==> src/rtl/pipe_hazard_ctrl.sv <==
// Stall/flush sequencer for the 5-stage pipeline: load-use and HI/LO occupancy
// stalls, jump squash, interrupt entry and eret return with a one-level mask.
module pipe_hazard_ctrl #(
  parameter int MULT_CYCLES = 5,
  parameter int DIV_CYCLES  = 10,
  parameter int CNT_W       = 4
) (
  input  logic       clk,
  input  logic       reset,
  input  logic [4:0] rs_D,
  input  logic [4:0] rt_D,
  input  logic       use_rs_D,
  input  logic       use_rt_D,
  input  logic       load_E,
  input  logic [4:0] wa_E,
  input  logic       md_start_E,
  input  logic       md_div_E,
  input  logic       md_use_D,
  input  logic       jump_D,
  input  logic       int_req,
  input  logic       eret_M,
  output logic       pc_en,
  output logic       dreg_en,
  output logic       dreg_flush,
  output logic       exc_flush,
  output logic       ereg_flush,
  output logic [1:0] pc_sel,
  output logic       epc_we,
  output logic       md_busy,
  output logic       int_mask
);

  localparam logic [CNT_W-1:0] MULT_LOAD = CNT_W'(MULT_CYCLES - 1);
  localparam logic [CNT_W-1:0] DIV_LOAD  = CNT_W'(DIV_CYCLES - 1);

  logic [CNT_W-1:0] r_md_cnt;
  logic             r_md_busy;
  logic             r_int_mask;

  logic w_eret_acc;
  logic w_int_acc;
  logic w_exc;
  logic w_lu_stall;
  logic w_md_stall;
  logic w_stall;
  logic w_md_go;

  // eret wins over a pending interrupt; the masked request stays pending.
  assign w_eret_acc = eret_M;
  assign w_int_acc  = int_req & ~r_int_mask & ~eret_M;
  assign w_exc      = w_eret_acc | w_int_acc;

  assign w_lu_stall = load_E & (wa_E != 5'd0) &
                      ((use_rs_D & (rs_D == wa_E)) | (use_rt_D & (rt_D == wa_E)));
  assign w_md_stall = md_use_D & (r_md_busy | md_start_E);
  assign w_stall    = ~w_exc & (w_lu_stall | w_md_stall);
  assign w_md_go    = md_start_E & ~w_exc;

  always_ff @(posedge clk) begin
    if (reset) begin
      r_md_cnt   <= '0;
      r_md_busy  <= 1'b0;
      r_int_mask <= 1'b0;
    end else begin
      if (w_int_acc) begin
        r_int_mask <= 1'b1;
      end else if (w_eret_acc) begin
        r_int_mask <= 1'b0;
      end

      // An exception while busy keeps counting: the mult/div already issued.
      if (w_md_go) begin
        r_md_cnt  <= md_div_E ? DIV_LOAD : MULT_LOAD;
        r_md_busy <= 1'b1;
      end else if (r_md_busy) begin
        r_md_cnt <= r_md_cnt - CNT_W'(1);
        if (r_md_cnt == CNT_W'(1)) begin
          r_md_busy <= 1'b0;
        end
      end
    end
  end

  always_comb begin
    pc_en      = 1'b1;
    dreg_en    = 1'b1;
    dreg_flush = 1'b0;
    exc_flush  = 1'b0;
    ereg_flush = 1'b0;
    pc_sel     = 2'b00;
    epc_we     = 1'b0;
    md_busy    = r_md_busy | w_md_go;
    int_mask   = r_int_mask;
    if (reset) begin
      pc_en    = 1'b0;
      dreg_en  = 1'b0;
      md_busy  = 1'b0;
      int_mask = 1'b0;
    end else if (w_exc) begin
      exc_flush  = 1'b1;
      ereg_flush = 1'b1;
      dreg_flush = 1'b1;
      dreg_en    = 1'b0;
      pc_sel     = w_eret_acc ? 2'b10 : 2'b01;
      epc_we     = w_int_acc;
    end else if (w_stall) begin
      pc_en      = 1'b0;
      dreg_en    = 1'b0;
      ereg_flush = 1'b1;
    end else if (jump_D) begin
      dreg_flush = 1'b1;
    end
  end

endmodule

==> config.mk <==
export PLATFORM = asap7
export DESIGN_NAME = pipe_hazard_ctrl
export DESIGN_NICKNAME = d
export VERILOG_FILES = /design/src/rtl/pipe_hazard_ctrl.sv
export SDC_FILE = /design/constraint.sdc
export NUM_CORES = 1
export LEC_CHECK = 0
export BUFFER_PORTS_ARGS = -buffer_cell BUFx2_ASAP7_75t_R
export CAP_MARGIN = 20
export CORE_UTILIZATION = 39
export CORNER = TC
export DETAILED_ROUTE_END_ITERATION = 16
export PLACE_DENSITY = 0.7
export SLEW_MARGIN = 30
export SYNTH_ARGS = -nofsm -noshare
export SYNTH_HDL_FRONTEND = slang
export SYNTH_SLANG_ARGS = --single-unit
==> constraint.sdc <==
# times in ps, capacitances in fF
create_clock -name clk -period 315 [get_ports clk]
set_input_delay 15.75 -clock clk [delete_from_list [all_inputs] [get_ports clk]]
set_output_delay 15.75 -clock clk [all_outputs]
set_load 0.5 [all_outputs]
After elaboration in Yosys (flattened, before gate mapping)
Index checks and enable logic that the tools add are counted.
{ "word_totals": {"regBits": 6, "latchBits": 0, "ramBits": 0, "romBits": 0, "input_bits": 26, "out_inout_bits": 10, "wordCells": 56, "memories": 0} }
{ "classes": {"addsub": 1, "multipliers": 0, "n_div": 0, "magnitude_cmp": 0, "eq_ne": 3, "shifts": 0, "mux": 29, "n_bitwise": 17, "reduce_logical": 3} }
{ "op_table": {"columns": ["cell", "n"], "rows": [
  ["$mux W1", 23],
  ["$mux W4", 3],
  ["$eq A5 B5 Y1", 2],
  ["$and A1 B1 Y1", 9],
  ["$mux W2", 3],
  ["$or A1 B1 Y1", 5],
  ["$reduce_bool A5 Y1", 1],
  ["$eq A4 B1 Y1 const B", 1],
  ["$reduce_bool A2 Y1", 2],
  ["$sub A4 B1 Y4 const B", 1],
  ["$not A1 Y1", 3]
]} }

Longest topological paths before layout
Gate-level depths: netlist of the first run.
{ "depth": {"word_depth": 9, "ltp_mapped": 5, "ltp_nobuf": 4} }

Worst setup path after synthesis of the first run
Ideal clock, no wire load.
{ "synth_timing": {"path_type": "reg2out", "from": "reg r_md_busy", "to": "out dreg_flush", "t_arrival_ps": 169.2, "required_time_ps": 299.2, "slack_ps": 130.1, "stages_incl_launch_ff": 5, "path_buffers": 0, "cell_sequence": "DFFHQNx1 > INVx1 > OAI21x1 > AO32x1 > AO21x1"} }
{ "synth_via": {"elab_chain_cells": 7} }
{ "synth_rtl": {"columns": ["element", "line", "source"], "rows": [
  ["start, declared", "37", "logic r_md_busy;"],
  ["start signal, assigned", "62", "r_md_busy <= 1'b0;"],
  ["start signal, assigned", "74", "r_md_busy <= 1'b1;"],
  ["start signal, assigned", "78", "r_md_busy <= 1'b0;"],
  ["$or A1 B1 Y1", "55", "assign w_md_stall = md_use_D & (r_md_busy | md_start_E);"],
  ["$and A1 B1 Y1", "55", null],
  ["$or A1 B1 Y1", "56", "assign w_stall = ~w_exc & (w_lu_stall | w_md_stall);"],
  ["$and A1 B1 Y1", "56", null],
  ["$mux W1", "106", "end else if (w_stall) begin"],
  ["$mux W1", "99", "end else if (w_exc) begin"],
  ["$mux W1", "94", "if (reset) begin"],
  ["end, declared", "24", "output logic dreg_flush,"]
]} }
No other way between the ends.

Worst setup path in the final report of the first run
Ends and elaborated chain as after synthesis.

==> qor.tcl, run 1 <==
set qor(result_of_the_run) {finished, final reports clean}
set qor(critPathRequiredTime_ps) 299
set qor(cts.sinks) 6
set qor(global_route_wire_length_before_repair_um) 314
set qor(finalNetCount) 137
set qor(share_of_the_cycle_needed_by_the_critical_path_after_routing_pct) 80.31
set qor(gp_congestion) 0.4783
set qor(post_synth_instance_area_um2) 8.996
set qor(critPathKind) {register to output pin}
set qor(skew_ps) 1.596
set qor(cts_post_setup_buffers_inserted) 0
set qor(hold_class) {input port to register}
set qor(rsz_0062_raised_after_global_routing) {false}
set qor(antenna_violating_nets_post_route) 0
set qor(initial_core_util_pct) 41.24
set qor(postSynthRegisterBits) 6
set qor(groute.usage.overall_pct) 5.465
set qor(synthDominantAreaCellType) {DFFHQNx1}
set qor(post_route_cells_drive_above_1_share_pct) 64.22
set qor(clk_transition_reported_paths_ps) 13
set qor(cts-htree-levels) 1
set qor(synth-seq-area-share_pct) 19.45
set qor(num_rows) 17
set qor(arrival_ps) 237
set qor(cts_tree) {done}
set qor(detail_route.wirelength_um) 188
set qor(synth.lib_cells_used.distinct) 26
set qor(tightest_slew_ps) 56.41
set qor(synth.most_common_cell) {XNOR2x2}
set qor(post-route-drc-count) 0
set qor(antenna_diode_instance_count) 0
set qor(maximum_resistive_drop_on_vdd_uv) 2361
set qor(drt_pass1_iterations) 2
set qor(grt_remaining_overflow) 0
set qor(routed-wl-m4_um) 19
set qor(number_of_buffers_added_to_fix_hold_violations_after_cts) 0
set qor(post_cts.resized_instances) 0
set qor(report.final.slew_viol_count) 0
set qor(cp-end-kind) {output pin}
set qor(hpwl_um) 170.3
set qor(cts_root_buf) {BUFx2}
set qor(routed-wl-m3_um) 81
set qor(synth.avg_cell_area_um2) 0.1232
set qor(endpoint) {dreg_flush}
set qor(cap_violations) 0
set qor(clock_latency_ps) 36
set qor(fp.dieArea_um2) 46.27
set qor(die_width_um) 6.802
set qor(tns_ps) 0
set qor(worstRegToRegCells) 4
set qor(cts_made_buffers) 3
set qor(synth.yosys.warnings) 1
set qor(synth.area.top_cells) {DFFHQNx1 19%, XNOR2x2 18%, AND2x2 7.8%}
set qor(postSynth.asyncResetShare_pct) 0
set qor(total_via_count_in_the_routed_design) 753
set qor(post_synth_inst_count) 73
set qor(rrSetupSlack_ps) 126
set qor(setup_crit_start_kind) {register}
set qor(clock_path_buffers) 2
set qor(grt_start_max_net_pins) 9
set qor(cellPowerDensity_nw_per_um2) 6154
set qor(dominantRegCellSynth) {DFFHQNx1}
set qor(core_um2) 21.81
set qor(portBuffers) 35
set qor(wirelength_m2_um) 64
set qor(timing.final.setup_violations) 0
set qor(timing.rr.end) {r_md_cnt[3]$_SDFFE_PP0P_}
set qor(hold-worst-slack_ps) 2.182
set qor(yosys.area.top_type_share_pct) 19.45
set qor(final-hold-violation-count) 0
set qor(fin_crit_ps) 253.0
set qor(ys_top_cells_by_count) {10 x XNOR2x2, 8 x AND2x2, 6 x DFFHQNx1}
set qor(dr.first_iter.drc_count) 3
set qor(critPathLaunch) {r_md_busy$_SDFF_PP0_}
set qor(timing.critical_path.fanout_max) 6
set qor(vias_per_cell) 5.266
set qor(drt-wirelength-per-cell_um) 1.315
set qor(synthesis.nets) 99
set qor(number_of_top_level_design_ports) 36
set qor(max_clock_freq_ghz) 3.953
set qor(cellLeakagePower_nw) 10.11
set qor(grt_pass1_vias) 851
set qor(timing.rr.start) {r_md_busy$_SDFF_PP0_}
set qor(max-slew-margin-rel_pct) 82.37
set qor(floorplan.die.height_um) 6.802
set qor(layout-area-overhead-vs-synth_pct) 39.38
## cells by family after synthesis
group / count (synthesis) / synth area share, %
compound gates: 21 / 27.88
xor+xnor: 11 / 19.61
buf+inv: 8 / 5.511
flops: 6 / 19.45
simple gates: 27 / 27.55
## stage by stage
stage / setup WS, ps / instances / cell area, µm² / util [%] / total power [mW]
5_1_grt: 51.81 / 143 / 12.54 / 57.49 / 0.08023
4_1_cts: 61.89 / 143 / 12.54 / 57.49 / 0.07768
3_5_place_dp: 103.0 / 140 / 12.32 / 56.48 / 0.06052
6_report: 62.04 / 143 / 12.54 / 57.49 / 0.07716
3_3_place_gp: 105.3 / 140 / 12.32 / 56.48 / 0.06033
2_1_floorplan: 130.1 / 73 / 8.996 / - / 0.04995
## worst max-delay path: stages, from the launching register on
cell	delay [ps]
DFFHQNx1	71
INVx1	34
OAI21x1	22
AO32x1	33
AO21x1	22
BUFx2	19
## power by group
| part | internal, mW | switching, mW | total [mW] |
|---|---|---|---|
| sequential | 0.0253 | 0.00237 | 0.0277 |
| clock | 0.00964 | 0.00779 | 0.0174 |
| combinational | 0.0196 | 0.0124 | 0.0320 |
| total | 0.0546 | 0.0226 | 0.0772 |
## state kept, by name (all words and copies together), names as in the netlist
| signal | count |
|---|---|
| r_int_mask | 1 |
| r_md_cnt | 4 |
| r_md_busy | 1 |
## how the worst min path moves through the flow
stage,from,cells past startpoint,to,slack (ps)
finish,reset,2,r_md_cnt[3]$_SDFFE_PP0P_,2
CTS,reset,2,r_md_cnt[3]$_SDFFE_PP0P_,3
global route,reset,2,r_md_cnt[3]$_SDFFE_PP0P_,3
floorplan,md_div_E,2,r_md_cnt[3]$_SDFFE_PP0P_,25
detailed placement,reset,2,r_md_cnt[3]$_SDFFE_PP0P_,42
global placement,reset,2,r_md_cnt[2]$_SDFFE_PP0P_,42
## routing by layer
| metal | share of wire (%) | vias up | GRT usage (%) |
|---|---|---|---|
| M2 | 34 | 351 | 10.03 |
| M1 | - | 329 | - |
| M6 | 0 | 0 | 0 |
| M5 | 12 | 0 | 4.878 |
| M7 | 0 | - | 0 |
| M3 | 43 | 49 | 9.891 |
| M4 | 10 | 24 | 2.383 |
## cells in the final DEF (no fill, tap or decap), types with 2 or more instances in the layout
cell	count
AND2x2	8
AND4x1	3
AO21x1	4
AOI21x1	3
BUFx2	38
DFFHQNx1	6
INVx1	5
NAND2x1	4
NOR2x1	2
OA211x2	2
OA21x2	5
OAI21x1	3
OR2x2	3
OR3x1	3
XNOR2x2	10
## cell type report
class	instances	area, µm²
fill	139	9.273
multi-input combinational	59	6.751
timing repair buffer	35	2.552
sequential	6	1.750
tap	34	0.9914
inverter	6	0.2770
clock buffer	3	0.2187
Note: power is estimated with default switching activity, not from simulation.
==> run 2: changes to the inputs <==
Clock period 315 ps to 240 ps, I/O delays scaled along.
==> qor.tcl, run 2 (synthesized netlist as in run 1, its figures left out) <==
set qor(result_of_the_run) {finished, final reports clean}
set qor(final_cell_mix) {39 x BUFx2, 10 x XNOR2x2, 8 x AND2x2}
set qor(final_util_pct) 58.22
set qor(rrSetupSlack_ps) 56
set qor(endpoint) {dreg_flush}
set qor(hpwl_um) 175
set qor(rsz_0062_raised_after_global_routing) {false}
set qor(grt_pass1_vias) 878
set qor(post_cts.resized_instances) 0
set qor(num_rows) 17
set qor(cts_made_buffers) 3
set qor(clock_latency_ps) 36
set qor(cp-end-kind) {output pin}
set qor(power.switching_mw) 0.03044
set qor(groute.usage.overall_pct) 5.852
set qor(cap_violations) 0
set qor(cts_tree) {done}
set qor(power.internal_mw) 0.07222
set qor(timing.rr.start) {r_int_mask$_SDFFE_PP0P_}
set qor(combinationalPowerShare_pct) 42.4
set qor(timing.rr.end) {r_md_busy$_SDFF_PP0_}
set qor(total_power_mw) 0.1027
set qor(grt_remaining_overflow) 0
set qor(cts_post_setup_buffers_inserted) 0
set qor(critPathLaunch) {r_int_mask$_SDFFE_PP0P_}
set qor(report.final.slew_viol_count) 0
set qor(drt-wirelength-per-cell_um) 1.317
set qor(clk_transition_reported_paths_ps) 13
set qor(floorplan.die.height_um) 6.802
set qor(pwr-share-seq_pct) 34.9
set qor(postLayoutCellArea_um2) 12.70
set qor(max-slew-margin-rel_pct) 82.75
set qor(dpl_worst_slack_ps) 54.47
set qor(cellLeakagePower_nw) 10.35
set qor(clock_path_buffers) 2
set qor(drt_pass1_iterations) 2
set qor(grt_start_max_net_pins) 9
set qor(finalNetCount) 139
set qor(portBuffers) 35
set qor(maximum_resistive_drop_on_vdd_uv) 2644
set qor(cts_root_buf) {BUFx2}
set qor(antenna_violating_nets_post_route) 0
set qor(max_reg_flops) 4
set qor(cellPowerDensity_nw_per_um2) 8085
set qor(vias_per_cell) 5.393
set qor(proportion_of_power_drawn_by_the_clock_network_pct) 22.7
set qor(fin_crit_ps) 224.3
set qor(top_register) {r_md_cnt}
set qor(timing.critical_path.fanout_max) 5
set qor(post_route_cells_drive_above_1_share_pct) 64.86
set qor(cts-htree-levels) 1
set qor(arrival_ps) 212
set qor(timing.final.setup_violations) 0
set qor(worstRegToRegCells) 4
set qor(gp_congestion) 0.4907
set qor(max_clock_freq_ghz) 4.458
set qor(fp.dieArea_um2) 46.27
set qor(layout-area-overhead-vs-synth_pct) 41.16
set qor(detail_route.wirelength_um) 191
set qor(die_width_um) 6.802
set qor(initial_core_util_pct) 41.24
set qor(critPathKind) {register to output pin}
set qor(tns_ps) 0
set qor(tightest_slew_ps) 55.21
set qor(number_of_top_level_design_ports) 36
set qor(setup_crit_start_kind) {register}
set qor(core_um2) 21.81
set qor(skew_ps) 1.431
set qor(post_dp_cell_area_um2) 12.41
set qor(critPathRequiredTime_ps) 228
set qor(post-route-drc-count) 0
set qor(global_route_wire_length_before_repair_um) 332
set qor(biggestRegsByFlops) {r_md_cnt: 4 flops, r_int_mask: 1 flops, r_md_busy: 1 flops}
set qor(share_of_the_cycle_needed_by_the_critical_path_after_routing_pct) 93.47
set qor(layout_commonest_cell) {BUFx2}
set qor(hold_class) {input port to register}
set qor(total_via_count_in_the_routed_design) 782
set qor(worst_slack_ps) 15.68
set qor(switching_share_pct) 29.65
set qor(dr.first_iter.drc_count) 4
set qor(antenna_diode_instance_count) 0
set qor(final-hold-violation-count) 0
set qor(cts.sinks) 6
## run 2: cell count changes in the layout (fill, tap and decap cells not counted)
| cell | change |
|---|---|
| BUFx2 | +1 |
| BUFx3 | +1 |
## run 2: worst min-delay path by stage
stage / from / depth (start not counted) / slack [ps] / to
after floorplan: md_div_E / 2 / 21 / r_md_cnt[3]$_SDFFE_PP0P_
after global placement: reset / 2 / 38 / r_md_cnt[3]$_SDFFE_PP0P_
after detailed placement: reset / 2 / 38 / r_md_cnt[2]$_SDFFE_PP0P_
after CTS: md_div_E / 3 / 4 / r_md_cnt[3]$_SDFFE_PP0P_
after global routing: md_div_E / 3 / 3 / r_md_cnt[3]$_SDFFE_PP0P_
final: md_div_E / 3 / 3 / r_md_cnt[3]$_SDFFE_PP0P_
## run 2: cell type report
class	instances	area, µm²
fill	141	9.113
multi-input combinational	59	6.751
timing repair buffer	37	2.712
sequential	6	1.750
tap	34	0.9914
inverter	6	0.2770
clock buffer	3	0.2187
## run 2: metal layers
layer / wire length, µm / vias up / part of all wire, % / global-route usage (%)
M5: 18 / 0 / 9.4 / 4.585
M6: 0 / 0 / 0 / 0
M4: 19 / 24 / 9.9 / 2.479
M2: 63 / 376 / 33 / 10.23
M1: - / 333 / - / -
M7: 0 / - / 0 / 0
M3: 90 / 49 / 47 / 11.56
## run 2: through the flow
step	hold WS, ps	cells
after global placement	38.20	141
after detailed placement	38.33	141
after global routing	3.479	145
final	2.845	145
after floorplan	21.25	73
after CTS	3.529	145
## run 2: power groups by stage
stage / Combinational (mW) / Clock, mW / Sequential [mW]
finish: 0.0435 / 0.0234 / 0.0358
global route: 0.0457 / 0.0250 / 0.0359
CTS: 0.0438 / 0.0237 / 0.0358
detailed placement: 0.0433 / 0 / 0.0366
global placement: 0.0431 / 0 / 0.0365
floorplan: 0.0288 / 0 / 0.0367
## run 2: critical path: stages (launching register included)
cell      delay (ps)
DFFHQNx1          67
AO21x1            36
AO32x1            33
AO21x1            22
BUFx2             19
## run 2: repair_timing
item                       CTS  global route
hold endpoints to repair     2             0
hold buffers                 1             0
setup endpoints to repair    0             0
==> run 3: changes to the inputs <==
Settings changed: RECOVER_POWER set to 50, TNS_END_PERCENT set to 1.
==> qor.tcl, run 3 (synthesized netlist as in run 1, its figures left out) <==
set qor(clock_latency_ps) 36
set qor(final_util_pct) 58.16
set qor(critPathRequiredTime_ps) 228
set qor(number_of_top_level_design_ports) 36
set qor(die_width_um) 6.802
set qor(final-hold-violation-count) 0
set qor(path_common_cell) {AO21x1}
set qor(final_cell_mix) {39 x BUFx2, 10 x XNOR2x2, 8 x AND2x2}
set qor(vias_per_cell) 5.393
set qor(biggestRegsByFlops) {r_md_cnt: 4 flops, r_int_mask: 1 flops, r_md_busy: 1 flops}
set qor(finish.cell_count_without_fillers) 145
set qor(max-slew-margin-rel_pct) 82.75
set qor(layout-area-overhead-vs-synth_pct) 41.00
set qor(timing.rr.start) {r_int_mask$_SDFFE_PP0P_}
set qor(tightest_slew_ps) 55.21
set qor(critPathKind) {register to output pin}
set qor(core_um2) 21.81
set qor(timing.final.setup_violations) 0
set qor(grt_remaining_overflow) 0
set qor(drt-wirelength-per-cell_um) 1.317
set qor(place.detailed.instances) 141
set qor(worst_hold_startpoint) {md_div_E}
set qor(groute.usage.overall_pct) 5.852
set qor(cellPowerDensity_nw_per_um2) 8088
set qor(max_reg_flops) 4
set qor(top_register) {r_md_cnt}
set qor(maximum_resistive_drop_on_vdd_uv) 2637
set qor(cellLeakagePower_nw) 10.32
set qor(antenna_diode_instance_count) 0
set qor(crit_path_cell_trace) {AO21x1 > AO32x1 > AO21x1 > BUFx2}
set qor(initial_core_util_pct) 41.24
set qor(grt_pass1_vias) 878
set qor(drt_pass1_iterations) 2
set qor(timing.critical_path.fanout_max) 5
set qor(layout_commonest_cell) {BUFx2}
set qor(tns_ps) 0
set qor(cts.sinks) 6
set qor(clock_path_buffers) 2
set qor(result_of_the_run) {finished, final reports clean}
set qor(skew_ps) 1.431
set qor(max_clock_freq_ghz) 4.457
set qor(timing.critical_path.slowest_cell_delay_ps) 67
set qor(detail_route.wirelength_um) 191
set qor(share_of_the_cycle_needed_by_the_critical_path_after_routing_pct) 93.48
set qor(total_via_count_in_the_routed_design) 782
set qor(clk_transition_reported_paths_ps) 13
set qor(arrival_ps) 212
set qor(global_route_wire_length_before_repair_um) 332
set qor(cap_violations) 0
set qor(cts_tree) {done}
set qor(fp.dieArea_um2) 46.27
set qor(hold_class) {input port to register}
set qor(post-route-drc-count) 0
set qor(num_rows) 17
set qor(rsz_0062_raised_after_global_routing) {false}
set qor(finalNetCount) 139
set qor(fin_crit_ps) 224.4
set qor(portBuffers) 35
set qor(cts-htree-levels) 1
set qor(path_buf_inv) 1
set qor(hpwl_um) 175
set qor(post_route_cells_drive_above_1_share_pct) 63.96
set qor(cpLargestDelayFamily) {compound AO/OA/AOI/OAI gates}
set qor(worst_path_max_delay_cell) {DFFHQNx1}
set qor(cts_made_buffers) 3
set qor(report.final.slew_viol_count) 0
set qor(antenna_violating_nets_post_route) 0
set qor(total_power_mw) 0.1026
set qor(filler_cell_count) 142
set qor(gp_congestion) 0.4907
set qor(critPathLaunch) {r_int_mask$_SDFFE_PP0P_}
set qor(cts_root_buf) {BUFx2}
set qor(floorplan.die.height_um) 6.802
set qor(grt_start_max_net_pins) 9
set qor(setup_crit_start_kind) {register}
set qor(cp-end-kind) {output pin}
set qor(dr.first_iter.drc_count) 4
==> run 3: worst reg2reg max path, stage delays in order, from the launching register on <==
cell	delay, ps
DFFHQNx1	68
AOI21x1	21
AND2x2	32
OR4x1	40
AND2x2	21
==> run 3: final cells by class <==
class | count | area, µm² | area share [%]
clock buffer | 3 | 0.2187 | 1.724
inverter | 6 | 0.2624 | 2.069
multi-input combinational | 59 | 6.751 | 53.22
sequential | 6 | 1.750 | 13.79
tap | 34 | 0.9914 | 7.816
timing repair buffer | 37 | 2.712 | 21.38
==> run 3: what timing repair did <==
action | in CTS | in global routing
setup buffers | 0 | 0
resized for setup | 0 | 0
endpoints found under the hold margin | 2 | 0
hold buffers | 1 | 0
==> run 3: power by group <==
| group | total, mW | leakage (nW) | switching [mW] | internal, mW |
|---|---|---|---|---|
| Sequential | 0.0358 | 1.34 | 0.00261 | 0.0332 |
| Clock | 0.0234 | 0.205 | 0.0107 | 0.0127 |
| Combinational | 0.0434 | 8.78 | 0.0171 | 0.0263 |
==> run 3: worst paths after layout <==
| path | endpoint | slack (ps) | depth (start not counted) |
|---|---|---|---|
| setup / recovery | dreg_flush | 16 | 4 |
| hold / removal | r_md_cnt[3]$_SDFFE_PP0P_ | 3 | 3 |
| setup reg to reg | r_md_busy$_SDFF_PP0_ | 56 | 4 |
| hold reg to reg | r_md_cnt[1]$_SDFFE_PP0P_ | 83 | 2 |
==> run 3: routing by layer <==
metal / wire length (µm) / GRT usage, %
M4: 19 / 2.479
M3: 90 / 11.56
M6: 0 / 0
M2: 63 / 10.23
M5: 18 / 4.585
M7: 0 / 0
==> run 3: stage by stage <==
stage / hold slack [ps] / setup slack (ps) / area, µm²
finish: 2.845 / 15.64 / 12.68
global route: 3.479 / 6.570 / 12.68
CTS: 3.529 / 15.24 / 12.70
detailed placement: 38.33 / 54.47 / 12.41
global placement: 38.20 / 56.57 / 12.41
floorplan: 21.25 / 55.92 / 8.996
